===== src/rtl/vga_term_writer.sv =====
// Text-terminal writer: turns a stream of ASCII bytes into text-RAM cell writes and
// cursor motion, clearing a line on row advance and the whole screen on form feed / reset.
module vga_term_writer #(
  parameter int COLS = 70,
  parameter int ROWS = 30
) (
  input  logic        vga_clk,
  input  logic        rst,
  input  logic        char_valid,
  input  logic [7:0]  char_data,
  output logic        char_ready,
  output logic        wr_en,
  output logic [11:0] wr_addr,
  output logic [7:0]  wr_data,
  output logic [6:0]  cursor_col,
  output logic [4:0]  cursor_row,
  output logic        busy
);

  localparam logic [11:0] COLS12      = 12'(COLS);
  localparam logic [11:0] LINE_LAST   = 12'(COLS - 1);
  localparam logic [11:0] SCREEN_LAST = 12'(COLS * ROWS - 1);
  localparam logic [6:0]  LAST_COL    = 7'(COLS - 1);
  localparam logic [4:0]  LAST_ROW    = 5'(ROWS - 1);

  localparam logic [7:0] CH_BS    = 8'h08;
  localparam logic [7:0] CH_LF    = 8'h0A;
  localparam logic [7:0] CH_FF    = 8'h0C;
  localparam logic [7:0] CH_CR    = 8'h0D;
  localparam logic [7:0] CH_SPACE = 8'h20;
  localparam logic [7:0] CH_TILDE = 8'h7E;

  typedef enum logic [1:0] {
    IDLE,
    CLEAR_LINE,
    CLEAR_SCREEN
  } state_t;

  state_t      state;
  logic [11:0] clr_cnt;
  logic [11:0] row_base;
  logic [11:0] cur_addr;
  logic [4:0]  row_next;
  logic        printable;

  assign row_base  = 12'(cursor_row) * COLS12;
  assign cur_addr  = row_base + 12'(cursor_col);
  assign row_next  = (cursor_row == LAST_ROW) ? 5'd0 : cursor_row + 5'd1;
  assign printable = (char_data >= CH_SPACE) && (char_data <= CH_TILDE);

  assign char_ready = (state == IDLE);
  assign busy       = ~char_ready;

  always_ff @(posedge vga_clk or posedge rst) begin
    if (rst) begin
      state      <= CLEAR_SCREEN;
      clr_cnt    <= 12'd0;
      wr_en      <= 1'b0;
      wr_addr    <= 12'd0;
      wr_data    <= CH_SPACE;
      cursor_col <= 7'd0;
      cursor_row <= 5'd0;
    end else begin
      wr_en <= 1'b0;
      case (state)
        IDLE: begin
          if (char_valid) begin
            if (printable) begin
              wr_en   <= 1'b1;
              wr_addr <= cur_addr;
              wr_data <= char_data;
              if (cursor_col == LAST_COL) begin
                cursor_col <= 7'd0;
                cursor_row <= row_next;
                clr_cnt    <= 12'd0;
                state      <= CLEAR_LINE;
              end else begin
                cursor_col <= cursor_col + 7'd1;
              end
            end else begin
              case (char_data)
                CH_LF: begin
                  cursor_col <= 7'd0;
                  cursor_row <= row_next;
                  clr_cnt    <= 12'd0;
                  state      <= CLEAR_LINE;
                end
                CH_CR: cursor_col <= 7'd0;
                CH_BS: begin
                  // The cell left of the cursor is always cur_addr-1, even across a row edge.
                  if (cursor_col != 7'd0) begin
                    cursor_col <= cursor_col - 7'd1;
                    wr_en      <= 1'b1;
                    wr_addr    <= cur_addr - 12'd1;
                    wr_data    <= CH_SPACE;
                  end else if (cursor_row != 5'd0) begin
                    cursor_col <= LAST_COL;
                    cursor_row <= cursor_row - 5'd1;
                    wr_en      <= 1'b1;
                    wr_addr    <= cur_addr - 12'd1;
                    wr_data    <= CH_SPACE;
                  end
                end
                CH_FF: begin
                  cursor_col <= 7'd0;
                  cursor_row <= 5'd0;
                  clr_cnt    <= 12'd0;
                  state      <= CLEAR_SCREEN;
                end
                default: ;
              endcase
            end
          end
        end
        CLEAR_LINE: begin
          wr_en   <= 1'b1;
          wr_addr <= row_base + clr_cnt;
          wr_data <= CH_SPACE;
          if (clr_cnt == LINE_LAST) begin
            clr_cnt <= 12'd0;
            state   <= IDLE;
          end else begin
            clr_cnt <= clr_cnt + 12'd1;
          end
        end
        CLEAR_SCREEN: begin
          wr_en   <= 1'b1;
          wr_addr <= clr_cnt;
          wr_data <= CH_SPACE;
          if (clr_cnt == SCREEN_LAST) begin
            clr_cnt <= 12'd0;
            state   <= IDLE;
          end else begin
            clr_cnt <= clr_cnt + 12'd1;
          end
        end
        default: state <= IDLE;
      endcase
    end
  end

endmodule


===== config.mk =====
export PLATFORM = ihp-sg13g2
export DESIGN_NAME = vga_term_writer
export DESIGN_NICKNAME = d
export VERILOG_FILES = /design/src/rtl/vga_term_writer.sv
export SDC_FILE = /design/constraint.sdc
export NUM_CORES = 1
export LEC_CHECK = 0
export BUFFER_PORTS_ARGS = -buffer_cell sg13g2_buf_2
export CAP_MARGIN = 20
export CORE_AREA = 18 18 152 155
export DETAILED_ROUTE_END_ITERATION = 16
export DIE_AREA = 0 0 170 173
export PLACE_DENSITY = 0.61
export SKIP_LAST_GASP = 1
export SLEW_MARGIN = 20
export SYNTH_ARGS = -nofsm -noshare
export SYNTH_HDL_FRONTEND = slang
export SYNTH_SLANG_ARGS = --single-unit
export TNS_END_PERCENT = 1

===== constraint.sdc =====
create_clock -name vga_clk -period 2.3 [get_ports vga_clk]
set_input_delay 0 -clock vga_clk [delete_from_list [all_inputs] [get_ports vga_clk]]
set_output_delay 0 -clock vga_clk [all_outputs]
set_load 0.01 [all_outputs]

# After elaboration in Yosys (flattened, before gate mapping)
# Index checks and enable logic that the tools add are counted.
totals:
  regBits: 47
  inputBits: 11
  out_inout_bits: 35
  word_cells: 101
op_classes:
  n_addsub: 8
  n_mul: 1
  magnitude_cmp: 2
  n_eq_ne: 22
  muxes: 43
  bitwise: 1
  n_reduce_logical: 17
op_table:
  columns: ["operator", "count"]
  rows:
  - ["$mux 12", 11]
  - ["$pmux 12 s3", 2]
  - ["$mux 8", 5]
  - ["$eq 8x4->1 const B", 4]
  - ["$mux 7", 4]
  - ["$mux 5", 5]
  - ["$pmux 8 s2", 1]
  - ["$reduce_and 4->1", 4]
  - ["$pmux 5 s3", 1]
  - ["$pmux 7 s2", 1]
  - ["$add 12x1->12 const B", 1]
  - ["$add 12x12->12", 1]
  - ["$add 12x7->12", 1]
  - ["$eq 12x12->1 const B", 1]
  - ["$eq 12x7->1 const B", 1]
  - ["$sub 12x1->12 const B", 1]
  - ["$mul 5x6->11 const B", 1]
  - ["$mux 2", 5]
  - ["$ge 8x6->1 const B", 1]
  - ["$le 8x7->1 const B", 1]
  - ["$ne 4x1->1 const B", 2]
  - ["$add 7x1->7 const B", 1]
  - ["$eq 7x7->1 const B", 1]
  - ["$reduce_bool 7->1", 1]
  - ["27 further kinds", 37]

# Logic depth before layout (Yosys ltp)
# Gate-level depths: netlist of the first run.
depth:
  word_depth: 9
  mapped_depth: 13
  depth_no_buf: 10

# Worst setup path before layout of the first run
# Ideal clock, no wire load.
synth_timing:
  kind: "reg2reg"
  start: "reg cursor_row[0]"
  end: "reg wr_addr[11]"
  setup_ns: 0.127
  arrival_ns: 1.730
  required_time_ns: 2.173
  slack_ns: 0.442
  stages_incl_launch_ff: 13
  path_cell_list: "dfrbpq_1 buf_8 buf_2 xor2_1 a221oi_1 buf_2 o21ai_1 a21oi_1 mux2_1 a21o_1 or2_1 a221oi_1 a22oi_1"
synth_between:
  elab_chain_cells: 9
  elab_cells_between_ends: 13
  cone_classes: "add/sub: 3; mul: 1; eq/ne: 1; mux: 6; reduce/logical: 2"
synth_rtl:
  columns: ["element", "line_no", "source"]
  rows:
  - ["start: declaration", "16", "output logic [4:0] cursor_row,"]
  - ["start signal: assignment", "74", "cursor_row <= row_next;"]
  - ["start signal: assignment", "84", "cursor_row <= row_next;"]
  - ["start signal: assignment", "98", "cursor_row <= cursor_row - 5'd1;"]
  - ["$mul 5x6->11", "46", "assign row_base = 12'(cursor_row) * COLS12;"]
  - ["$add 12x7->12", "47", "assign cur_addr = row_base + 12'(cursor_col);"]
  - ["$sub 12x1->12", "94, 100", null]
  - ["$mux 12", "96", "end else if (cursor_row != 5'd0) begin"]
  - ["$mux 12", "91", "if (cursor_col != 7'd0) begin"]
  - ["$mux 12", "81", "case (char_data)"]
  - ["$mux 12", "68", "if (printable) begin"]
  - ["$mux 12", "67", "if (char_valid) begin"]
  - ["$pmux 12 s3", "65", "case (state)"]
  - ["end signal: assignment", "70", "wr_addr <= cur_addr;"]
  - ["end signal: assignment", "94", "wr_addr <= cur_addr - 12'd1;"]
  - ["end signal: assignment", "100", "wr_addr <= cur_addr - 12'd1;"]
  - ["end: declaration", "13", "output logic [11:0] wr_addr,"]
# Parallel ways exist; a longest one is shown, timed or not. The select of a mux whose other input is x is not followed.
# A chain may end at the register's enable or synchronous reset.

# Final worst setup path of the first run
layout_timing:
  start: "reg cursor_row[0]"
  end: "reg wr_addr[7]"
# The elaborated chain is that of the path after synthesis.

==> results of run 1 <==
==> what timing repair did <==
action                                 in CTS  in global routing
hold buffers                                6                  0
setup endpoints to repair                   0                  5
setup buffers                               0                  5
gates resized for setup                     0                  3
endpoints found under the hold margin       6                  0
==> worst min path at each step <==
stage | to | depth (start not counted) | from
floorplan | wr_data[0] | 2 | char_data[0]
global placement | wr_data[4] | 3 | char_data[4]
detailed placement | wr_data[3] | 3 | char_data[3]
CTS | wr_data[6] | 2 | rst
global route | wr_data[4] | 2 | rst
finish | wr_data[5] | 2 | rst
==> routing by layer <==
metal | global-route usage, % | part of all wire [%]
Metal2 | 21.7 | 50
Metal3 | 13.3 | 44
Metal4 | 0.0303 | 5.2
Metal5 | 0 | 0
==> stage by stage <==
stage | area [um2] | cells | utilization [%]
final | 8610 | 714 | 47.4
after global routing | 8610 | 714 | 47.4
after CTS | 8550 | 709 | 47.1
after detailed placement | 8320 | 692 | 45.8
after global placement | 8320 | 692 | 45.8
after floorplan | 7950 | 643 | -
==> worst reg2reg max path, delay by kind of cell (launching register included) <==
| family | cells | stage delay [ns] |
|---|---|---|
| AO/OA/AOI/OAI | 5 | 0.71 |
| XOR/XNOR | 2 | 0.22 |
| buffers and inverters | 4 | 0.59 |
| flip-flops | 1 | 0.27 |
| AND/OR/NAND/NOR | 2 | 0.23 |
==> cell families (layout without fill, tap and decap cells) <==
kind of cell,after synthesis,in the layout,synth area share (%)
flops,46,46,28.4
xor+xnor,38,38,6.94
buf+inv,106,177,9.75
other cells,1,1,0.0913
simple gates,240,240,26.7
mux,11,11,2.51
compound gates,201,201,25.7
==> synthesized netlist by cell type (2+ instances only) <==
library cell,instances
sg13g2_or2_1,6
sg13g2_inv_1,43
sg13g2_dfrbpq_1,46
sg13g2_and4_1,3
sg13g2_nor2b_1,22
sg13g2_buf_8,3
sg13g2_buf_2,11
sg13g2_xor2_1,7
sg13g2_and3_1,5
sg13g2_nand3b_1,6
sg13g2_nor2_1,48
sg13g2_nand2_1,49
sg13g2_nand2b_1,27
sg13g2_nand3_1,18
sg13g2_nor3_1,16
sg13g2_mux2_1,11
sg13g2_nand4_1,3
sg13g2_a21oi_1,47
sg13g2_buf_4,2
sg13g2_and2_1,20
sg13g2_a22oi_1,22
sg13g2_inv_2,2
sg13g2_buf_1,45
sg13g2_nor4_1,9
sg13g2_a21o_1,11
sg13g2_a221oi_1,24
sg13g2_or3_1,3
sg13g2_or4_1,3
sg13g2_o21ai_1,96
sg13g2_xnor2_1,31
==> power by group <==
part / internal (uW) / switching, uW
Clock: 147 / 185
Combinational: 863 / 1160
Sequential: 1390 / 157
Total: 2400 / 1500
==> cell type report <==
class                           instances  area (um2)
Timing Repair Buffer                  121        1030
Fill cell                            1146        9550
Inverter                               45         249
Clock buffer                            9         131
Sequential cell                        46        2250
Clock inverter                          2        10.9
Tie cell                                1        7.26
Multi-Input combinational cell        490        4930
==> registers in the layout, summed over array words and instances, names as in the netlist <==
signal and count:
wr_addr 12, wr_data 7, state 2, cursor_row 5, clr_cnt 12, cursor_col 7
wr_en 1
==> run summary, run 1 <==
======================================================================================
Synth warn                                                                           1
Routed wire length per instance                                                26.1 um
Endpoint of the worst register-to-register path                             wr_addr[7]
Overall die height                                                              173 um
Total detailed-routing wirelength                                            18,600 um
Clock slew at the register clock pins of the worst setup and hold paths        0.05 ns
Max_cap viols                                                                        0
Top cell type's share of synthesized area                                        28.4%
Dominant cell type by count on the critical path                          sg13g2_buf_1
Standby leakage power                                                         0.626 uW
Path depth of the worst reg2reg path                                                13
Unrepaired setup endpoints after global routing                                     no
Register area share after synthesis                                              28.4%
Arrival time at the worst endpoint                                             2.26 ns
Post-route clock skew                                                       0.00511 ns
Actual transition at the worst max-transition pin                             0.366 ns
Inserted Diodes                                                                      0
Hold crit path type                                                       input port to async pin
Gate family responsible for the most delay along the worst path           compound AO/OA/AOI/OAI gates
Length of routed Metal4 wiring                                                  970 um
CP peak stage delay                                                            0.27 ns
Initial antenna violation count                                                      0
Post-Place Worst Slack                                                        0.160 ns
CP Max Fanout                                                                        8
Fin crit share                                                                   93.6%
Number of buffers and inverters on the critical path                                 4
Input/output buffers                                                                44
Maximum ir drop on the vdd rail                                                4.10 mV
Startpoint type of the worst setup path                                       register
Clock buffer count from CTS                                                          9
Final setup margin                                                            0.146 ns
Die outline area                                                            29,400 um2
CTS tree                                                                         built
Die Width                                                                       170 um
Pin count of the biggest net entering global routing                                 9
1st-iter DRT viols                                                                 387
Most used flip-flop cell after synthesis                                  sg13g2_dfrbpq_1
Total routing usage reported by global routing                                   8.55%
R2R setup slack                                                                0.15 ns
Highest Clock Rate                                                           0.464 GHz
Summed instance area of the synthesized netlist                               7950 um2
Req. time, crit path                                                           2.41 ns
Residual DRC count                                                                   0
Clock insertion delay at the later pin of the skew report                      0.23 ns
Sort of element at the end of the critical path                               register
CTS root buf                                                              sg13g2_buf_4
Clock sink total                                                                    46
Most frequent standard cell in the layout excluding fill and tap cells    sg13g2_o21ai_1
RD Place Congestion                                                              0.526
Number of gates on the worst path with buffers counted                              13
Max-fanout violation count                                                           0
Nets in the synthesized netlist                                                    654
Number of register bits inferred by synthesis                                       46
Post-Syn Area per Cell                                                        12.4 um2
Via density                                                                       6.71
Post-Syn Instances                                                                 643
Remaining global-route overflow                                                      0
Largest area contributor in the synthesized netlist                       sg13g2_dfrbpq_1
Total power                                                                    3900 uW
Number of nets in the finished design                                              725
Maximum level of the CTS H-tree                                                      3
Floorplan Core Area                                                         18,200 um2
Number of rows created at floorplan                                                 36
DR WL Metal3                                                                   8260 um
Most frequent cells in the layout                                         sg13g2_o21ai_1 (96), sg13g2_buf_1 (67), sg13g2_nand2_1 (49)
Distinct cell type count of the synthesized netlist                                 34
First-pass iteration count of the detailed router                                    4
Max_slew headroom                                                                85.4%
Category of the critical setup timing path                                register to register
Hold slack final                                                             0.0864 ns
Overall via count from detail_route                                              4,789
Number of global-route vias before repair                                        4,576
CP Cell Sequence                                                          buf_1 > buf_1 > inv_1 > a21oi_1 > a22oi_1 > nor2_2 > buf_1 > nor2_1 > o21ai_1 > xnor2_1 > a221oi_1 > xnor2_1 > a21oi_1
Power density over the cells                                                453 nW/um2
Area added between synthesis and finish                                          8.36%
Global-route wire length before repair                                       29,700 um
Final Max Tran Viols                                                                 0
Startpoint of the most critical register-to-register path                 cursor_row[0]
Share of cells above drive strength 1                                            8.96%
HPWL Detailed                                                                14,900 um
Worst setup path start                                                    cursor_row[0]
I/O pin total                                                                       46
Worst setup path endpoint                                                   wr_addr[7]
Area contributors post-synth                                              sg13g2_dfrbpq_1 (28%), sg13g2_o21ai_1 (11%), sg13g2_xnor2_1 (5.7%), sg13g2_a21oi_1 (5.4%), sg13g2_nand2_1 (4.5%)
Min cycle time layout                                                          2.15 ns
Starting utilization of the core area                                            43.8%
Total negative setup slack                                                        0 ns
Number of nets still failing antenna checks after routing                            0
Tap cells                                                                            0
Cell with the biggest individual delay on the critical path               sg13g2_dfrbpq_1
Maximum clock insertion buffer count                                                 2
Routed Metal2 length                                                           9410 um
Final setup violation count                                                          0
Result of the run                                                         finished, final reports clean
Fin. Hold Viols                                                                      0
======================================================================================
No activity file was read; power rests on OpenSTA's default activity.
==> run 2, diff against run 1 <==
--- a/config.mk
+++ b/config.mk
@@ -11,6 +11,7 @@
 export DETAILED_ROUTE_END_ITERATION = 16
 export DIE_AREA = 0 0 170 173
 export PLACE_DENSITY = 0.61
+export RECOVER_POWER = 100
 export SKIP_LAST_GASP = 1
 export SLEW_MARGIN = 20
 export SYNTH_ARGS = -nofsm -noshare
==> constraint.sdc (replaced) <==
create_clock -name vga_clk -period 2.6 [get_ports vga_clk]
set_input_delay 0 -clock vga_clk [delete_from_list [all_inputs] [get_ports vga_clk]]
set_output_delay 0 -clock vga_clk [all_outputs]
set_load 0.01 [all_outputs]
==> run 2 against run 1 <==
  * Sequential share of layout area up 0.64 points
  * Highest routed layer is now Metal5
  * Power shrank 13%
  * Cell count decreased by 2.0%
  * Via count fell by 0.54%
  * Design area down 2.4%
  * Count of clock-buffer cells in the layout unchanged
  * Largest cell class unchanged
  * Critical path type unchanged
==> run summary, run 2 (synthesis results as in run 1) <==
======================================================================================
Result of the run                                                         finished, final reports clean
Max_cap viols                                                                        0   unchanged
Endpoint of the worst register-to-register path                            wr_addr[11]
Unrepaired setup endpoints after global routing                                     no
Fill cell instance count of the final layout                                     1,167   +1.8%
Final cell utilization of the core                                               46.3%   -1.1 points
Cell with the biggest individual delay on the critical path               sg13g2_xnor2_1
CP Max Fanout                                                                        8   unchanged
I/O pin total                                                                       46   unchanged
Total detailed-routing wirelength                                            18,300 um   -2.0%
Starting utilization of the core area                                            43.8%   unchanged
Max_slew headroom                                                                83.0%   -2.4 points
Fin. Hold Viols                                                                      0   unchanged
Global-route wire length before repair                                       29,400 um   -1.0%
Req. time, crit path                                                           2.70 ns   +0.29 ns
HPWL Detailed                                                                14,500 um   -2.3%
Number of buffers and inverters on the critical path                                 2   -2
Overall die height                                                              173 um   unchanged
Max-fanout violation count                                                           0   unchanged
1st-iter DRT viols                                                                 368   -4.9%
R2R setup slack                                                                0.24 ns   +0.10 ns
CTS tree                                                                         built
Final setup violation count                                                          0   unchanged
Routed wire length per instance                                                26.1 um   about the same
Tap cells                                                                            0   unchanged
Die Width                                                                       170 um   unchanged
Standby leakage power                                                         0.635 uW   +1.3%
First-pass iteration count of the detailed router                                    7   +3
Number of nets still failing antenna checks after routing                            0   unchanged
Via density                                                                       6.80   +1.4%
Number of rows created at floorplan                                                 36   unchanged
Startpoint type of the worst setup path                                       register
Maximum ir drop on the vdd rail                                                29.7 mV   +620%
Area added between synthesis and finish                                          5.78%
Maximum clock insertion buffer count                                                 2   unchanged
Final setup margin                                                            0.244 ns   +0.0983 ns
Most frequent standard cell in the layout excluding fill and tap cells    sg13g2_o21ai_1
Maximum level of the CTS H-tree                                                      3   unchanged
Path depth of the worst reg2reg path                                                12   -1
Hold crit path type                                                       input port to async pin
Gate family responsible for the most delay along the worst path           compound AO/OA/AOI/OAI gates
Post-route clock skew                                                        0.0125 ns   +0.00736 ns
Final Max Tran Viols                                                                 0   unchanged
Overall via count from detail_route                                              4,763   -0.54%
RD Place Congestion                                                              0.526   -0.11%
Hold slack final                                                             0.0348 ns   -0.0516 ns
Pin count of the biggest net entering global routing                                 9   unchanged
CP Cell Sequence                                                          buf_1 > buf_1 > nor2b_1 > a22oi_1 > xnor2_1 > a221oi_1 > a221oi_1 > nor2b_1 > a22oi_1 > or2_1 > a221oi_1 > a22oi_1
Clock sink total                                                                    46   unchanged
Clock buffer count from CTS                                                          9   unchanged
Category of the critical setup timing path                                register to register
Sort of element at the end of the critical path                               register
Startpoint of the most critical register-to-register path                 cursor_row[2]
Residual DRC count                                                                   0   unchanged
Die outline area                                                            29,400 um2   unchanged
Arrival time at the worst endpoint                                             2.45 ns   +0.19 ns
Total negative setup slack                                                        0 ns   unchanged
CTS root buf                                                              sg13g2_buf_4
Number of global-route vias before repair                                        4,544   -0.70%
Share of cells above drive strength 1                                            3.29%   -5.7 points
Floorplan Core Area                                                         18,200 um2   unchanged
Clock insertion delay at the later pin of the skew report                      0.23 ns   about the same
Input/output buffers                                                                44   unchanged
Power density over the cells                                                403 nW/um2   -11%
Initial antenna violation count                                                      0   unchanged
Total of cells resized after clock tree synthesis                                    0   unchanged
Highest Clock Rate                                                           0.425 GHz   -8.6%
Clock slew at the register clock pins of the worst setup and hold paths        0.05 ns   about the same
Inserted Diodes                                                                      0   unchanged
Fin crit share                                                                   90.6%   -3.0 points
Largest registers                                                         clr_cnt x12, wr_addr x12
Total routing usage reported by global routing                                   8.45%   -0.094 points
Min cycle time layout                                                          2.36 ns   +0.202 ns
Most frequent cells in the layout                                         sg13g2_o21ai_1 (96), sg13g2_buf_1 (90), sg13g2_nand2_1 (49), sg13g2_a21oi_1 (48), sg13g2_nor2_1 (48)
CP peak stage delay                                                            0.34 ns   +0.07 ns
Post-Place Worst Slack                                                        0.310 ns   +0.150 ns
Number of nets in the finished design                                              711   -1.9%
Remaining global-route overflow                                                      0   unchanged
Actual transition at the worst max-transition pin                             0.425 ns   +0.0594 ns
======================================================================================
[run 2: cell count changes in the layout (fill, tap and decap cells not counted), sizes merged]
cell  change
buf      -14
[run 2: layout make-up]
type | instances | area (um2) | area share [%]
Multi-Input combinational cell | 490 | 4910 | 58.4
Sequential cell | 46 | 2250 | 26.8
Timing Repair Buffer | 107 | 851 | 10.1
Inverter | 45 | 247 | 2.94
Clock buffer | 9 | 131 | 1.55
Clock inverter | 2 | 10.9 | 0.130
Tie cell | 1 | 7.26 | 0.0863
[run 2: timing repair]
item,CTS,global route
setup buffers,0,0
endpoints found under the hold margin,6,0
hold buffers,6,0
[run 2: per-layer routing]
| layer | wire length (um) | vias up | share of wire [%] | GRT usage (%) |
|---|---|---|---|---|
| Metal2 | 9010 | 2188 | 49 | 21.0 |
| Metal3 | 8170 | 202 | 45 | 13.4 |
| Metal5 | 10 | - | 0.055 | 0 |
| Metal4 | 1090 | 2 | 5.9 | 0.242 |
| Metal1 | - | 2371 | - | - |
[run 2: where the power goes]
part / internal (uW) / switching [uW] / total [uW]
registers: 1230 / 135 / 1360
logic: 714 / 1000 / 1720
clock network: 130 / 176 / 307
[run 2: worst max-delay path by stage]
stage / slack, ns / startpoint / cells after the start / to
6_report: 0.24 / cursor_row[2] / 12 / wr_addr[11]
5_1_grt: 0.04 / cursor_row[2] / 12 / wr_addr[10]
2_1_floorplan: 0.74 / cursor_row[0] / 12 / wr_addr[11]
4_1_cts: 0.29 / cursor_row[2] / 12 / wr_addr[10]
3_3_place_gp: 0.40 / cursor_row[2] / 12 / wr_addr[11]
3_5_place_dp: 0.31 / cursor_row[2] / 12 / wr_addr[10]
[run 2: stage by stage]
stage               power [uW]  instance area (um2)  instances
finish                    3380                 8410        700
global route              3650                 8410        700
CTS                       3420                 8480        700
detailed placement        3110                 8240        683
global placement          3080                 8240        683
floorplan                 2660                 7950        643
==> run 3, diff against run 2 <==
--- a/config.mk
+++ b/config.mk
@@ -5,7 +5,7 @@
 export SDC_FILE = /design/constraint.sdc
 export NUM_CORES = 1
 export LEC_CHECK = 0
-export BUFFER_PORTS_ARGS = -buffer_cell sg13g2_buf_2
+export BUFFER_PORTS_ARGS = -buffer_cell sg13g2_buf_1
 export CAP_MARGIN = 20
 export CORE_AREA = 18 18 152 155
 export DETAILED_ROUTE_END_ITERATION = 16
==> run 3 against run 2 <==
  * Via count about the same
  * Critical path depth down 1
  * Sequential cell count unchanged
  * Cell count up 0.29%
  * Routed wire length up 1.9%
  * Utilization down 0.15 points
  * Power down 0.13%
  * Sequential share of layout area up 0.087 points
  * Die area unchanged
  * Clock power down 4%
  * Clock skew down 0.0073 ns
  * First-iteration DRC count down 12%
  * Largest power group unchanged
==> run summary, run 3 (synthesis results as in run 1) <==
======================================================================================
CP Max Fanout                                                                        8   unchanged
Clock insertion delay at the later pin of the skew report                      0.23 ns   about the same
Overall via count from detail_route                                              4,759   -0.084%
Startpoint of the most critical register-to-register path                 cursor_row[2]
1st-iter DRT viols                                                                 323   -12%
Inserted Diodes                                                                      0   unchanged
CP peak stage delay                                                            0.35 ns   about the same
Path depth of the worst reg2reg path                                                11   -1
Min cycle time layout                                                          2.32 ns   -0.0361 ns
Max_cap viols                                                                        0   unchanged
Worst setup path start                                                    cursor_row[2]
CTS tree                                                                         built
Share of cells above drive strength 1                                            1.42%   -1.9 points
HPWL Detailed                                                                14,900 um   +2.5%
Final Max Tran Viols                                                                 0   unchanged
Req. time, crit path                                                           2.70 ns   about the same
Startpoint type of the worst setup path                                       register
Total power                                                                    3380 uW   -0.13%
Power density over the cells                                                403 nW/um2   +0.19%
Total negative setup slack                                                        0 ns   unchanged
Number of nets in the finished design                                              713   +0.28%
Endpoint of the worst register-to-register path                            wr_addr[10]
I/O pin total                                                                       46   unchanged
Sequential cell area                                                          2250 um2   unchanged
Dominant cell type by count on the critical path                          sg13g2_a221oi_1
Clock slew at the register clock pins of the worst setup and hold paths        0.05 ns   about the same
Pin count of the biggest net entering global routing                                 9   unchanged
Number of nets still failing antenna checks after routing                            0   unchanged
Tap cells                                                                            0   unchanged
Post-route clock skew                                                       0.00516 ns   -0.00731 ns
Fin. Hold Viols                                                                      0   unchanged
Global-route wire length before repair                                       29,800 um   +1.4%
Fin crit share                                                                   89.2%   -1.4 points
Remaining global-route overflow                                                      0   unchanged
Routed Metal2 length                                                           9220 um   +2.4%
Routed wire length per instance                                                26.5 um   +1.6%
Clock sink total                                                                    46   unchanged
First-pass iteration count of the detailed router                                    5   -2
Most frequent cells in the layout                                         sg13g2_buf_1 (104), sg13g2_o21ai_1 (96), sg13g2_nand2_1 (49), sg13g2_a21oi_1 (48), sg13g2_nor2_1 (48)
Sort of element at the end of the critical path                               register
Fill cell instance count of the final layout                                     1,163   -0.34%
CTS root buf                                                              sg13g2_buf_4
DR WL Metal3                                                                   8190 um   +0.18%
Number of rows created at floorplan                                                 36   unchanged
Via density                                                                       6.78   -0.37%
Total detailed-routing wirelength                                            18,600 um   +1.9%
Category of the critical setup timing path                                register to register
Largest registers                                                         clr_cnt x12, wr_addr x12
Arrival time at the worst endpoint                                             2.42 ns   -0.03 ns
CP Cell Sequence                                                          buf_1 > and2_1 > a22oi_1 > xnor2_1 > a221oi_1 > a221oi_1 > nand3b_1 > nor4_1 > mux2_1 > nor3_1 > o21ai_1
Total placed instance area                                                    8180 um2   -0.70%
Die Width                                                                       170 um   unchanged
Initial antenna violation count                                                      0   unchanged
Floorplan Core Area                                                         18,200 um2   unchanged
Post-Layout Inst Area                                                         8380 um2   -0.32%
Final setup violation count                                                          0   unchanged
Most frequent standard cell in the layout excluding fill and tap cells    sg13g2_buf_1
Cell with the biggest individual delay on the critical path               sg13g2_xnor2_1
Actual transition at the worst max-transition pin                             0.427 ns   +0.00223 ns
Standby leakage power                                                         0.636 uW   +0.27%
Multi-input logic area                                                        4890 um2   -0.26%
Hold crit path type                                                       input port to register
Worst setup path endpoint                                                  wr_addr[10]
Length of routed Metal4 wiring                                                 1190 um   +9.5%
Result of the run                                                         finished, final reports clean
R2R setup slack                                                                0.28 ns   +0.04 ns
Starting utilization of the core area                                            43.8%   unchanged
Area added between synthesis and finish                                          5.43%
Maximum clock insertion buffer count                                                 2   unchanged
Total routing usage reported by global routing                                   8.61%   +0.16 points
Number of global-route vias before repair                                        4,571   +0.59%
Maximum level of the CTS H-tree                                                      3   unchanged
Die outline area                                                            29,400 um2   unchanged
Max_slew headroom                                                                83.0%   -0.089 points
Total of cells resized after clock tree synthesis                                    0   unchanged
Overall die height                                                              173 um   unchanged
Max-fanout violation count                                                           0   unchanged
RD Place Congestion                                                              0.518   -1.5%
Highest Clock Rate                                                           0.431 GHz   +1.6%
Unrepaired setup endpoints after global routing                                     no
Clock buffer count from CTS                                                          9   unchanged
Input/output buffers                                                                44   unchanged
Cell count of the worst hold path                                                    4
Min-Delay Startpoint                                                      char_data[5]
Residual DRC count                                                                   0   unchanged
Maximum ir drop on the vdd rail                                                6.57 mV   -78%
======================================================================================
==> run 3: how the worst min path moves through the flow <==
stage | endpoint
global placement | wr_data[4]
finish | wr_data[5]
floorplan | wr_data[0]
global route | wr_data[5]
CTS | wr_data[5]
detailed placement | wr_data[3]
==> run 3: layout make-up <==
class / instances / area share, %
inverters: 45 / 2.94
repair buffers: 109 / 9.98
flip-flops and latches: 46 / 26.9
clock inverters: 2 / 0.130
tie cells: 1 / 0.0866
clock buffers: 9 / 1.56
multi-input cells: 490 / 58.4
==> run 3: repair_timing <==
item / in CTS / in global routing
hold endpoints to repair: 5 / 0
hold buffers: 5 / 0
setup buffers: 0 / 0
==> run 3: routing by layer <==
metal	vias to the layer above	track usage [%]	part of all wire (%)
Metal5	-	0	0.10
Metal4	4	0.167	6.4
Metal3	195	13.3	44
Metal2	2191	21.8	50
Metal1	2369	-	-
==> run 3: metrics by stage <==
stage	hold slack, ns	cells	utilization [%]	setup WS (ns)
6_report	0.0427	702	46.1	0.281
3_5_place_dp	0.209	686	45.0	0.384
3_3_place_gp	0.192	686	45.0	0.450
5_1_grt	0.0243	702	46.1	0.0843
4_1_cts	0.0154	702	46.3	0.377
2_1_floorplan	0.0988	643	-	0.742
==> run 3: critical path: cells and delay by family (launching register included) <==
kind | cells | cell delay, ns
and+or+nand+nor | 4 | 0.65
DFF | 1 | 0.23
buffers and inverters | 1 | 0.13
muxes | 1 | 0.15
AOI/OAI and AO/OA | 4 | 0.69
xor gates and xnor gates | 1 | 0.35
==> run 3: where the power goes <==
| group | switching, uW | internal [uW] |
|---|---|---|
| combinational | 1010 | 712 |
| clock | 164 | 130 |
| sequential | 131 | 1230 |
